$ cat config.mk
export PLATFORM = ihp-sg13g2
export DESIGN_NAME = maze_dfs_ctrl
export DESIGN_NICKNAME = d
export VERILOG_FILES = /design/src/rtl/maze_pkg.sv /design/src/rtl/maze_dfs_ctrl_nbr_calc.sv /design/src/rtl/maze_dfs_ctrl.sv
export SDC_FILE = /design/constraint.sdc
export NUM_CORES = 1
export LEC_CHECK = 0
export BUFFER_PORTS_ARGS = -buffer_cell sg13g2_buf_2
export CAP_MARGIN = 40
export CORE_ASPECT_RATIO = 0.7
export CORE_MARGIN = 20
export CORE_UTILIZATION = 51
export CTS_BUF_LIST = sg13g2_buf_8
export CTS_CLUSTER_SIZE = 6
export DETAILED_ROUTE_END_ITERATION = 8
export HOLD_SLACK_MARGIN = 0.15
export PLACE_DENSITY = 0.91
export SLEW_MARGIN = 15
export SYNTH_ARGS = -nofsm -noshare
export SYNTH_HDL_FRONTEND = slang
export SYNTH_SLANG_ARGS = --single-unit
$ cat constraint.sdc
create_clock -name clk -period 1.2 [get_ports clk]
set_clock_uncertainty 0.2 [all_clocks]
set_input_delay 0 -clock clk [delete_from_list [all_inputs] [get_ports clk]]
set_output_delay 0 -clock clk [all_outputs]
set_load 0.02 [all_outputs]
$ cat src/rtl/maze_pkg.sv
// Shared types for the 16x16 maze depth-first sequencer: location layout, directions, FSM states.
package maze_pkg;

    localparam int unsigned LOC_W = 8;
    localparam int unsigned ROW_W = 4;
    localparam int unsigned COL_W = 4;
    localparam int unsigned DIR_W = 2;

    typedef struct packed {
        logic [ROW_W-1:0] row;
        logic [COL_W-1:0] col;
    } locT;

    typedef enum logic [DIR_W-1:0] {
        DIR_UP    = 2'd0,
        DIR_RIGHT = 2'd1,
        DIR_DOWN  = 2'd2,
        DIR_LEFT  = 2'd3
    } dirT;

    typedef enum logic [3:0] {
        IDLE,
        FLUSH,
        MARK,
        PROBE,
        WAIT,
        NEXT,
        BACK,
        POPW,
        DONE,
        FAIL
    } stateT;

endpackage

$ cat src/rtl/maze_dfs_ctrl_nbr_calc.sv
// Neighbour of a cell in a given direction, with a grid bounds check (combinational).
module maze_nbr_calc
    import maze_pkg::*;
(
    input  locT  loc,
    input  dirT  dir,
    output locT  nbr_loc,
    output logic nbr_valid
);

    always_comb begin
        nbr_loc   = loc;
        nbr_valid = 1'b0;
        case (dir)
            DIR_UP: begin
                nbr_loc.row = loc.row - ROW_W'(1);
                nbr_valid   = (loc.row != '0);
            end
            DIR_RIGHT: begin
                nbr_loc.col = loc.col + COL_W'(1);
                nbr_valid   = (loc.col != '1);
            end
            DIR_DOWN: begin
                nbr_loc.row = loc.row + ROW_W'(1);
                nbr_valid   = (loc.row != '1);
            end
            DIR_LEFT: begin
                nbr_loc.col = loc.col - COL_W'(1);
                nbr_valid   = (loc.col != '0);
            end
        endcase
    end

endmodule

$ cat src/rtl/maze_dfs_ctrl.sv
// Depth-first maze-solver sequencer driving maze RAM and location stack.
// Optional move counter on the steps port is built when MAZE_STEP_CNT_EN is defined.
module maze_dfs_ctrl
    import maze_pkg::*;
#(
    parameter logic [LOC_W-1:0] START_LOC = 8'h00,
    parameter logic [LOC_W-1:0] GOAL_LOC  = 8'hFF,
    parameter int unsigned      MAX_DEPTH = 63
) (
    input  logic             clk,
    input  logic             rst,
    input  logic             start,
    output logic [LOC_W-1:0] mem_addr,
    output logic             mem_rd,
    input  logic             mem_rdata,
    output logic             mem_wr,
    output logic             stk_push,
    output logic             stk_pop,
    output logic [LOC_W-1:0] stk_din,
    input  logic [LOC_W-1:0] stk_dout,
    input  logic             stk_nempty,
    output logic [LOC_W-1:0] cur_loc,
    output logic             busy,
    output logic             done,
    output logic             fail,
    output logic             ovf,
    output logic [15:0]      steps
);

    localparam int unsigned DEPTH_W = $clog2(MAX_DEPTH + 1);

    stateT              state, stateNext;
    dirT                dir, dirNext;
    logic [DEPTH_W-1:0] depth, depthNext;
    logic [LOC_W-1:0]   locNext;
    logic               doneNext, failNext, ovfNext, busyNext;
    locT                nbrLoc;
    logic               nbrValid;

    maze_nbr_calc uNbr (
        .loc       (locT'(cur_loc)),
        .dir       (dir),
        .nbr_loc   (nbrLoc),
        .nbr_valid (nbrValid)
    );

    always_ff @(posedge clk or posedge rst) begin
        if (rst) begin
            state   <= IDLE;
            dir     <= DIR_UP;
            depth   <= '0;
            cur_loc <= START_LOC;
            done    <= 1'b0;
            fail    <= 1'b0;
            ovf     <= 1'b0;
            busy    <= 1'b0;
        end else begin
            state   <= stateNext;
            dir     <= dirNext;
            depth   <= depthNext;
            cur_loc <= locNext;
            done    <= doneNext;
            fail    <= failNext;
            ovf     <= ovfNext;
            busy    <= busyNext;
        end
    end

    // RAM and stack strobes are decoded in the same cycle the FSM acts on them.
    always_comb begin
        stateNext = state;
        dirNext   = dir;
        depthNext = depth;
        locNext   = cur_loc;
        doneNext  = done;
        failNext  = fail;
        ovfNext   = ovf;
        mem_addr  = '0;
        mem_rd    = 1'b0;
        mem_wr    = 1'b0;
        stk_push  = 1'b0;
        stk_pop   = 1'b0;
        stk_din   = '0;
        case (state)
            IDLE, DONE, FAIL: begin
                if (start) begin
                    doneNext  = 1'b0;
                    failNext  = 1'b0;
                    ovfNext   = 1'b0;
                    locNext   = START_LOC;
                    dirNext   = DIR_UP;
                    depthNext = '0;
                    stateNext = stk_nempty ? FLUSH : MARK;
                end
            end
            FLUSH: begin
                if (stk_nempty) stk_pop = 1'b1;
                else            stateNext = MARK;
            end
            MARK: begin
                mem_wr   = 1'b1;
                mem_addr = cur_loc;
                if (cur_loc == GOAL_LOC) begin
                    doneNext  = 1'b1;
                    stateNext = DONE;
                end else begin
                    stateNext = PROBE;
                end
            end
            PROBE: begin
                if (nbrValid) begin
                    mem_rd    = 1'b1;
                    mem_addr  = nbrLoc;
                    stateNext = WAIT;
                end else begin
                    stateNext = NEXT;
                end
            end
            WAIT: begin
                if (mem_rdata) begin
                    stateNext = NEXT;
                end else if (depth == DEPTH_W'(MAX_DEPTH)) begin
                    failNext  = 1'b1;
                    ovfNext   = 1'b1;
                    stateNext = FAIL;
                end else begin
                    stk_push  = 1'b1;
                    stk_din   = cur_loc;
                    depthNext = depth + DEPTH_W'(1);
                    locNext   = nbrLoc;
                    dirNext   = DIR_UP;
                    stateNext = MARK;
                end
            end
            NEXT: begin
                if (dir == DIR_LEFT) begin
                    stateNext = BACK;
                end else begin
                    dirNext   = dirT'(dir + 2'd1);
                    stateNext = PROBE;
                end
            end
            BACK: begin
                if (stk_nempty) begin
                    stk_pop   = 1'b1;
                    depthNext = depth - DEPTH_W'(1);
                    stateNext = POPW;
                end else begin
                    failNext  = 1'b1;
                    stateNext = FAIL;
                end
            end
            POPW: begin
                locNext   = stk_dout;
                dirNext   = DIR_UP;
                stateNext = PROBE;
            end
            default: stateNext = IDLE;
        endcase
        busyNext = !(stateNext inside {IDLE, DONE, FAIL});
    end

`ifdef MAZE_STEP_CNT_EN
    logic clrSteps, stepInc;

    // Forward moves and backtrack pops count; flush pops do not.
    assign clrSteps = start && (state inside {IDLE, DONE, FAIL});
    assign stepInc  = stk_push || (stk_pop && (state == BACK));

    always_ff @(posedge clk or posedge rst) begin
        if (rst)                           steps <= '0;
        else if (clrSteps)                 steps <= '0;
        else if (stepInc && steps != '1)   steps <= steps + 16'd1;
    end
`else
    assign steps = 16'h0000;
`endif

endmodule

==> results.md, run 1 <==
- Status: stopped before the end
- Failing step: global routing (5_1_grt)
- First Err: [ERROR DPL-0033] detailed placement checks failed during check placement.
- WEP type: primary output
- Syn_area_per_cell: 12.49 um^2
- Initial antenna violation count: 0
- Dominant synthesized flop cell: dfrbpq_1
- #FFs+latches synth: 24
- Placer Congestion: 0.5271
- Max H-tree Level: 2
- Ports: 61
- Post-DP HPWL: 9533 um
- Place WS: -0.2250 ns
- Largest net degree at the start of global routing: 9
- Row cnt: 18
- Post-Synthesis Cells: 304
- TritonCTS buffer count: 5
- Clk sinks: 24
- Register area share after synthesis: 30.96%
- Synth cell types: 36
- Post-Place Cell Area: 0.005057 mm^2
- Initial core utilization: 54.34%
- Die Y: 112.2 um
- Warnings from Yosys: 1
- Bufs on Longest Clock Path: 2
- Worst_ep grt: mem_addr[1]
- Port-buffer cells: 44
- Die width: 143.1 um
- Cell Area, Synth: 0.003798 mm^2
- CTS root buffer: buf_8
-- cell usage after synthesis, drive strengths merged, types with 6 or more instances --
library cell  number  area (um^2)
a21o               8        103.4
a21oi             20        181.4
a22oi              9        97.64
and2              11        99.79
buf               30        268.5
dfrbpq            24         1176
inv               23        127.0
nand2             31        232.2
nand2b             6        54.43
nand3             13        117.9
nand4             11        119.8
nor2              25        192.3
nor3              15        136.1
o21ai             32        290.3
or2                7        63.50
-- repair_timing --
item	CTS
endpoints found under the hold margin	21
setup buffers	51
hold buffers	15
resized for setup	70
endpoints found under the setup margin	44
pin swaps	38
-- kinds of logic after synthesis --
group	synth area share, %
XOR/XNOR	1.911
multiplexers	2.389
flip-flops	30.96
buffers and inverters	10.42
other	0.1911
AND/OR/NAND/NOR	34.50
AO/OA/AOI/OAI	19.63
-- per-stage QoR --
step                      util (%)  std cells
after floorplan                  -        319
after global placement       72.35        449
after CTS                    88.14        517
after detailed placement     72.35        449
==> run 2: changes to the inputs <==
CORE_ASPECT_RATIO = default   (was 0.7)
CORE_UTILIZATION = 40   (was 51)
CTS_BUF_LIST = default   (was sg13g2_buf_8)
CTS_CLUSTER_SIZE = default   (was 6)
HOLD_SLACK_MARGIN = default   (was 0.15)
PLACE_DENSITY = default   (was 0.91)
PLACE_DENSITY_LB_ADDON = 0.15   (was default)
clock period = 1.56 ns   (was 1.2 ns; I/O delays follow)
==> results.md, run 2 <==
- Initial antenna violation count: 0
- CTS root buffer: buf_4
- Post-synthesis simple-gate area fraction: 34.50% (unchanged)
- Initial core utilization: 41.45% (-13 points)
- N_taps: 0
- Yosys top cell by area: dfrbpq_1
- Top Layer Used: Metal5
- Status: completed
- Period utilization: 94.58%
- WP data required: 1.36 ns
- Clk sinks: 24 (unchanged)
- Max reg flops: 8
- Bufs on Longest Clock Path: 2 (unchanged)
- Max-fanout violation count: 0
- Post-DP HPWL: 7714 um (-19%)
- Yosys top cell area share: 30.96% (unchanged)
- Worst-Margin Slew: 0.2575 ns
- Post-Synthesis Cells: 304 (unchanged)
- Setup crit end kind: output pin
- Wire length on Metal2: 4961 um
- Core Box Area: 0.009163 mm^2
- Die ar.: 0.01889 mm^2
- Final hold vios: 0
- Max Cap Viol: 0
- Antenna Violating Nets Remaining: 0
- Cell Area, Synth: 0.003798 mm^2 (unchanged)
- Largest regs: cur_loc (8), depth (6), state (4)
- Layout area overhead: 24.99%
- DRT iter0 DRCs: 180
- Largest net degree at the start of global routing: 9
- # nets final: 412
- Worst Path Arrival: 1.28 ns
- Warnings from Yosys: 1 (unchanged)
- Metal3 wire length: 4395 um
- Place WS: 0.08055 ns (+0.3055 ns)
- Tot GR Track Use: 6.851%
- Worst-Skew Late Latency: 0.19 ns
- End point of the critical path: stk_din[6]
- Reg-to-reg setup timing slack: 0.12 ns
- XOR/XNOR Fraction of Synth Area: 1.911% (unchanged)
- Power Density: 733.5 mW/mm^2
- RR Startpoint: depth[2]
- Max H-tree Level: 2 (unchanged)
- Slew margin rel.: 89.73%
- Mean routed wirelength per cell: 24.39 um
- Die width: 137.4 um (-4.0%)
- Mux contribution to synthesized area: 2.389% (unchanged)
- Placer Congestion: 0.5328 (+1.1%)
- Share of post-route cells with drive strength above 1: 20.91%
- Worst R2R End: cur_loc[2]
- CTS tree: built
- Vias in the first global route: 2299
- #FFs+latches synth: 24 (unchanged)
- First-pass GRT wire length: 14850 um
- Setup TNS: 0 ns
- Final setup violation count: 0
- Critical path class: flop to output pin
- GRT overflow: 0
- Top area cells in the synthesized netlist: dfrbpq_1 (31%), o21ai_1 (7.6%), nand2_1 (5.5%), a21oi_1 (4.8%), buf_1 (4.2%)
- Ports: 61 (unchanged)
- Antenna diodes: 0
- Pins Over Slew Limit: 0
- Largest family of logic cells by synthesized area: simple AND/OR/NAND/NOR gates
- Total wire length: 9681 um
- DR vias/cell: 6.010
- Row cnt: 25 (+7)
- Clk slew on worst S/H paths: 0.05 ns
- Worst r2r path cells: 6
- Syn_area_per_cell: 12.49 um^2 (unchanged)
- Crit path setup slack, layout: 0.08458 ns
- CP Launch Type: flop
- Hold WC Path Type: flop to flop
- Worst setup path start: state[2]
- # DRC: 0
- Max FO, Critical Path: 7
- Vias after detailed routing: 2386
- Metal4 WL post-DR: 314 um
- Commonest non-fill, non-tap cell in the layout: buf_2
- Synth cell types: 36 (unchanged)
- TritonCTS buffer count: 5 (unchanged)
- Most flop-heavy register: cur_loc
- Min Tclk post-route: 1.475 ns
- Port-buffer cells: 44 (unchanged)
- P_leak: 301.4 nW
- Peak supply drop: 0.005685 V
- Most frequent cell after synthesis: o21ai_1
- DR pass1 iterations: 4
- Most frequent cells in the layout: buf_2 (51), buf_1 (35), o21ai_1 (32), nand2_1 (29)
- Die Y: 137.4 um (+22%)
- Compound-gate portion of the synthesized area: 19.63% (unchanged)
- Top cells by count, synth: o21ai_1 (32), nand2_1 (29), dfrbpq_1 (24)
- WHS: 0.09478 ns
- Highest clock rate: 677.8 MHz
- Register area share after synthesis: 30.96% (unchanged)
- Total power: 0.003482 W
- Fill count: 543
- Final Util: 51.80%
- Dominant synthesized flop cell: dfrbpq_1
run 2: cell families after synthesis:
| kind of cell | Yosys count |
|---|---|
| simple gates | 142 |
| compound gates | 74 |
| buf+inv | 53 |
| flops | 24 |
| xor+xnor | 5 |
| mux | 5 |
| other cells | 1 |
run 2: routing by layer:
metal,vias to the layer above,GRT usage [%]
Metal5,-,0
Metal4,2,0
Metal3,68,10.95
Metal2,1074,17.21
Metal1,1242,-
run 2: timing repair:
action | 4_1_cts | 5_1_grt
pin swaps | 0 | 1
gates resized for setup | 9 | 16
setup buffers | 1 | 9
hold endpoints to repair | 21 | 0
hold buffers | 12 | 0
endpoints found under the setup margin | 14 | 18
run 2: layout make-up:
class                      count  area, um^2  share of cell area (%)
multi-input combinational    226        2244                   47.29
sequential                    24        1188                   25.04
tie                           16       116.1                   2.446
timing repair buffer         103       994.3                   20.95
clock buffer                   5       72.58                   1.529
inverter                      23       130.6                   2.752
run 2: power breakdown:
group          internal (W)  switching [W]  total, W
registers           0.00113       0.000140   0.00127
clock network      0.000119       0.000140  0.000259
logic              0.000787        0.00116   0.00195
run 2: worst min-delay path by stage:
stage / start / endpoint / slack (ns) / depth (start not counted)
2_1_floorplan: stk_nempty / stk_pop / -0.08 / 2
3_3_place_gp: stk_dout[5] / cur_loc[5] / 0.02 / 3
3_5_place_dp: stk_dout[0] / cur_loc[0] / 0.01 / 3
4_1_cts: done / done / 0.1 / 2
5_1_grt: done / done / 0.10 / 2
6_report: done / done / 0.09 / 2
run 2: metrics by stage:
step / std cells / cell area [um^2]
finish: 397 / 4746
global route: 397 / 4746
CTS: 388 / 4612
detailed placement: 370 / 4313
global placement: 370 / 4313
floorplan: 319 / 3906
run 2: critical path, stage by stage, from the launching register on:
cell and delay [ns]:
dfrbpq_2 0.22, buf_4 0.11, or2_1 0.09, a21oi_2 0.08, nor4_1 0.16, buf_2 0.13, buf_4 0.11, and2_1 0.09
buf_2 0.10
No activity file was read; power rests on OpenSTA's default activity.
==> run 3: changes to the inputs <==
SETUP_SLACK_MARGIN = 0.15   (was default)
==> results.md, run 3 (synthesis results as in run 2) <==
- Status: completed
- Port-buffer cells: 44 (unchanged)
- Vias in the first global route: 2479 (+7.8%)
- Final Instance Area: 0.005490 mm^2 (+16%)
- RR Startpoint: state[2]
- Core Box Area: 0.009163 mm^2 (unchanged)
- DRT iter0 DRCs: 253 (+41%)
- Most used cell, CP: buf_8
- Commonest non-fill, non-tap cell in the layout: buf_2
- DR pass1 iterations: 4 (unchanged)
- Clk slew on worst S/H paths: 0.05 ns (about the same)
- Crit-path leading delay family: simple AND/OR/NAND/NOR gates
- Largest regs: cur_loc (8), depth (6), state (4)
- Max H-tree Level: 2 (unchanged)
- Final setup violation count: 0 (unchanged)
- Bufs on Longest Clock Path: 2 (unchanged)
- Max incr delay on CP: 0.21 ns (about the same)
- Placed Cells: 370 (unchanged)
- Ports: 61 (unchanged)
- Hold path start: done
- Total wire length: 10970 um (+13%)
- TritonCTS buffer count: 5 (unchanged)
- First-pass GRT wire length: 15960 um (+7.5%)
- Worst Path Arrival: 1.29 ns (about the same)
- GRT overflow: 0 (unchanged)
- CTS root buffer: buf_4
- Largest net degree at the start of global routing: 9 (unchanged)
- P_leak: 274.1 nW (-9.1%)
- Worst-Skew Late Latency: 0.19 ns (about the same)
- Post-DP HPWL: 7714 um (unchanged)
- Antenna Violating Nets Remaining: 0 (unchanged)
- Most flop-heavy register: cur_loc
- WP data required: 1.36 ns (about the same)
- Antenna diodes: 0 (unchanged)
- Pins Over Slew Limit: 0 (unchanged)
- CP Launch Type: flop
- Initial antenna violation count: 0 (unchanged)
- CTS tree: built
- RSZ-0062 raised after global routing: true
- Row cnt: 25 (unchanged)
- Place WS: 0.08055 ns (unchanged)
- Setup crit end kind: output pin
- Most frequent cells in the layout: buf_2 (58), buf_1 (55), o21ai_1 (32), nand2_1 (24), inv_1 (22)
- Clk sinks: 24 (unchanged)
- Vias after detailed routing: 2658 (+11%)
- Slowest cell on crit path: or4_1
- Peak supply drop: 0.006766 V (+19%)
- Hold WC Path Type: flop to flop
- Max Cap Viol: 0 (unchanged)
- Mean routed wirelength per cell: 24.99 um (+2.5%)
- DR vias/cell: 6.055 (+0.74%)
- Initial core utilization: 41.45% (unchanged)
- Layout area overhead: 44.58%
- Slew margin rel.: 89.60% (-0.13 points)
- Final cell count without fillers: 439 (+11%)
- Highest clock rate: 671.3 MHz (-0.95%)
- Period utilization: 95.49% (+0.91 points)
- Worst-Margin Slew: 0.2607 ns (+0.003186 ns)
- Worst setup path start: cur_loc[6]
- CP Cell Sequence: or4_1 -> or3_1 -> nand3_1 -> nand2b_2 -> inv_4 -> buf_8 -> a21o_1 -> buf_8
- Power Density: 745.1 mW/mm^2 (+1.6%)
- Placer Congestion: 0.5328 (unchanged)
- Die Y: 137.4 um (unchanged)
- Max-fanout violation count: 0 (unchanged)
- Min Tclk post-route: 1.490 ns (+0.01420 ns)
- Crit path setup slack, layout: 0.07037 ns (-0.01420 ns)
- # nets final: 454 (+10%)
- N_taps: 0 (unchanged)
- Die width: 137.4 um (unchanged)
- Share of post-route cells with drive strength above 1: 31.89% (+11 points)
- Post-Place Cell Area: 0.004313 mm^2 (unchanged)
- Die ar.: 0.01889 mm^2 (unchanged)
- Buffers & Inverters on Critical Path: 3 (-1)
- Max FO, Critical Path: 8 (+1)
- # DRC: 0 (unchanged)
- Critical path class: flop to output pin
- Max reg flops: 8 (unchanged)
- Tot GR Track Use: 7.342% (+0.49 points)
- Final hold vios: 0 (unchanged)
run 3: changes by cell type in the layout (fill, tap and decap cells not counted), moves of 7 or more:
cell      change
dfrbpq_2     +10
buf_1        +20
buf_8        +18
dfrbpq_1     -10
buf_2         +7
run 3: final timing paths:
kind | endpoint | slack, ns | cells after the start
hold / removal | done | 0.1 | 2
max in group asynchronous | busy | 0.49 | 4
setup / recovery | mem_addr[3] | 0.07 | 8
setup reg to reg | busy | 0.14 | 8
min in group asynchronous | cur_loc[0] | 0.35 | 3
hold reg to reg | done | 0.1 | 2
run 3: worst min-delay path, stage by stage, from the launching register on:
cell and delay (ns):
dfrbpq_1 0.18, inv_1 0.03, a21oi_1 0.05
run 3: timing repair:
action / CTS / global route
resized for setup: 43 / 56
cloned: 0 / 0
hold buffers: 12 / 0
pin swaps: 6 / 32
endpoints found under the setup margin: 35 / 37
setup buffers: 33 / 19
endpoints found under the hold margin: 20 / 0
run 3: stage by stage:
stage / utilization (%) / total power, W / setup TNS [ns] / hold WS [ns]
2_1_floorplan: - / 0.002556 / 0 / -0.08086
3_3_place_gp: 47.07 / 0.003098 / 0 / 0.02403
3_5_place_dp: 47.07 / 0.003095 / 0 / 0.01228
4_1_cts: 54.97 / 0.003693 / 0 / 0.09606
5_1_grt: 59.92 / 0.004330 / -0.02610 / 0.1045
6_report: 59.92 / 0.004091 / 0 / 0.09619
run 3: area by class of cell:
cell class,instances,area (um^2)
clock buffers,5,72.58
fillers,480,3672
inverters,23,130.6
multi-input cells,226,2380
flip-flops and latches,24,1207
tie cells,16,116.1
repair buffers,145,1584
run 3: report_power, final:
| group | internal, W | switching, W | total [W] |
|---|---|---|---|
| sequential | 0.00115 | 0.000141 | 0.00129 |
| combinational | 0.00118 | 0.00136 | 0.00254 |
| clock | 0.000119 | 0.000140 | 0.000259 |
| total | 0.00245 | 0.00164 | 0.00409 |
run 3: routing by layer:
metal | vias to the layer above | global-route usage, % | routed length [um]
Metal1 | 1325 | - | -
Metal2 | 1202 | 18.88 | 5611
Metal3 | 128 | 11.41 | 4648
Metal4 | 3 | 0 | 693
Metal5 | - | 0 | 17
==> run 4: changes to the inputs <==
CELL_PAD_IN_SITES_DETAIL_PLACEMENT = 1   (was default)
CELL_PAD_IN_SITES_GLOBAL_PLACEMENT = 2   (was default)
CORE_ASPECT_RATIO = 1.2   (was default)
CORE_UTILIZATION = 32   (was 40)
PLACE_DENSITY_LB_ADDON = 0.1   (was 0.15)
==> results.md, run 4 (synthesis results as in run 2) <==
- Fill count: 814 (+70%)
- Most frequent cells in the layout: buf_1 (64), buf_2 (51), o21ai_1 (32), nand2_1 (28), buf_8 (26)
- Most used cell, CP: buf_8
- Post-DP HPWL: 8967 um (+16%)
- Metal4 WL post-DR: 546 um (-21%)
- Total power: 0.004254 W (+4.0%)
- Slew margin rel.: 90.27% (+0.67 points)
- Core Box Area: 0.01121 mm^2 (+22%)
- Critical path class: flop to output pin
- Buffers & Inverters on Critical Path: 4 (+1)
- Setup crit end kind: output pin
- Clk sinks: 24 (unchanged)
- Largest net degree at the start of global routing: 9 (unchanged)
- WP data required: 1.36 ns (about the same)
- Antenna Violating Nets Remaining: 0 (unchanged)
- Die Y: 159.3 um (+16%)
- Max H-tree Level: 2 (unchanged)
- Pint: 0.002573 W (+4.9%)
- Share of post-route cells with drive strength above 1: 29.56% (-2.3 points)
- Area of the multi-input gates: 0.002366 mm^2 (-0.61%)
- RSZ-0062 raised after global routing: true
- Clk pwr share: 5.9% (-0.4 points)
- GRT overflow: 0 (unchanged)
- Max FO, Critical Path: 8 (unchanged)
- CTS root buffer: buf_4
- Most flop-heavy register: cur_loc
- Clk slew on worst S/H paths: 0.05 ns (about the same)
- Min Tclk post-route: 1.524 ns (+0.03389 ns)
- Bufs on Longest Clock Path: 2 (unchanged)
- DRT iter0 DRCs: 112 (-56%)
- Max-fanout violation count: 0 (unchanged)
- Die width: 139.4 um (+1.5%)
- Port-buffer cells: 44 (unchanged)
- Initial antenna violation count: 0 (unchanged)
- Final Util: 50.81% (-9.1 points)
- Metal3 wire length: 4926 um (+6.0%)
- Placed Cells: 382 (+3.2%)
- Period utilization: 97.66% (+2.2 points)
- CP Launch Type: flop
- Vias after detailed routing: 2633 (-0.94%)
- Worst Path Arrival: 1.32 ns (+0.03 ns)
- Post-Place Cell Area: 0.004414 mm^2 (+2.4%)
- Seq pwr share: 30.0% (-1.5 points)
- # DRC: 0 (unchanged)
- Total wire length: 12070 um (+10%)
- Crit-path leading delay family: simple AND/OR/NAND/NOR gates
- Layout area overhead: 50.02%
- Power Density: 746.8 mW/mm^2 (+0.22%)
- Wire length on Metal2: 6600 um (+18%)
- Die ar.: 0.02222 mm^2 (+18%)
- DR vias/cell: 5.851 (-3.4%)
- Initial core utilization: 33.87% (-7.6 points)
- CTS tree: built
- Switch share: 39.52% (-0.54 points)
- Highest clock rate: 656.4 MHz (-2.2%)
- Ports: 61 (unchanged)
- Max reg flops: 8 (unchanged)
- Final Instance Area: 0.005697 mm^2 (+3.8%)
- Slowest cell on crit path: or4_1
- P_leak: 343.1 nW (+25%)
- TritonCTS buffer count: 5 (unchanged)
- N_taps: 0 (unchanged)
- Pins Over Slew Limit: 0 (unchanged)
- Combinational Power Share: 64.1% (+2.0 points)
- Switch Pwr: 0.001681 W (+2.6%)
- Final cell count without fillers: 450 (+2.5%)
- Peak supply drop: 0.01017 V (+50%)
- Row cnt: 30 (+20%)
- Final setup violation count: 0 (unchanged)
- Placer Congestion: 0.5079 (-4.7%)
- Mean routed wirelength per cell: 26.83 um (+7.4%)
- Hold WC Path Type: flop to flop
- Max Cap Viol: 0 (unchanged)
- First-pass GRT wire length: 17790 um (+11%)
- Worst-Skew Late Latency: 0.19 ns (about the same)
- Status: completed
- Register area: 0.001199 mm^2 (-0.60%)
- Max incr delay on CP: 0.21 ns (about the same)
- Final hold vios: 0 (unchanged)
- DR pass1 iterations: 4 (unchanged)
- Vias in the first global route: 2617 (+5.6%)
- # nets final: 465 (+2.4%)
- Tot GR Track Use: 7.066% (-0.28 points)
- Antenna diodes: 0 (unchanged)
- CP Cell Sequence: or4_1 -> or3_1 -> nand3_1 -> nand2b_2 -> inv_4 -> buf_8 -> buf_8 -> a21o_1 -> buf_8
- Largest regs: cur_loc (8), depth (6), state (4)
- Commonest non-fill, non-tap cell in the layout: buf_1
- Worst-Margin Slew: 0.2440 ns (-0.01669 ns)
- WHS: 0.09300 ns (-0.003192 ns)
==> run 4: final timing paths <==
check / from / to / slack (ns) / depth (start not counted)
min in group asynchronous: rst / dir[1] / 0.34 / 3
setup reg to reg: state[2] / cur_loc[4] / 0.12 / 7
hold / removal: done / done / 0.09 / 2
setup / recovery: cur_loc[4] / mem_addr[3] / 0.04 / 9
max in group asynchronous: rst / cur_loc[6] / 0.51 / 4
hold reg to reg: done / done / 0.09 / 2
==> run 4: layout make-up <==
class / instances / area share, %
multi-input combinational: 226 / 41.53
sequential: 24 / 21.05
clock buffer: 5 / 1.274
tie: 16 / 2.038
inverter: 23 / 2.325
timing repair buffer: 156 / 31.78
==> run 4: timing repair <==
| item | in CTS | in global routing |
|---|---|---|
| hold buffers | 12 | 0 |
| setup buffers | 28 | 23 |
| endpoints found under the hold margin | 19 | 0 |
| endpoints found under the setup margin | 36 | 37 |
| pin swaps | 13 | 27 |
| resized for setup | 50 | 48 |
==> run 4: power groups by stage <==
| stage | Sequential [W] | Clock, W | Combinational (W) |
|---|---|---|---|
| 6_report | 0.00127 | 0.000252 | 0.00273 |
| 3_5_place_dp | 0.00126 | 0 | 0.00197 |
| 5_1_grt | 0.00130 | 0.000288 | 0.00297 |
| 3_3_place_gp | 0.00126 | 0 | 0.00198 |
| 4_1_cts | 0.00127 | 0.000266 | 0.00232 |
| 2_1_floorplan | 0.00130 | 0 | 0.00125 |
==> run 4: metal layers <==
metal | track usage, % | share of wire [%] | vias to the layer above
Metal1 | - | - | 1343
Metal2 | 18.94 | 55 | 1221
Metal3 | 10.23 | 41 | 69
Metal4 | 0.1444 | 4.5 | 0
Metal5 | 0 | 0 | -
==> run 4: per-stage QoR <==
step	setup TNS (ns)	setup WS (ns)
detailed placement	0	0.03268
CTS	0	0.07144
global placement	0	0.04200
global route	-0.1439	-0.03707
finish	0	0.03648
floorplan	0	0.2194
==> run 4: worst reg2reg max path: stages (launching register included) <==
cell and delay (ns):
dfrbpq_2 0.25, buf_1 0.10, and2_2 0.11, a221oi_1 0.11, a221oi_1 0.20, buf_4 0.18, a21o_1 0.12, o21ai_1 0.06
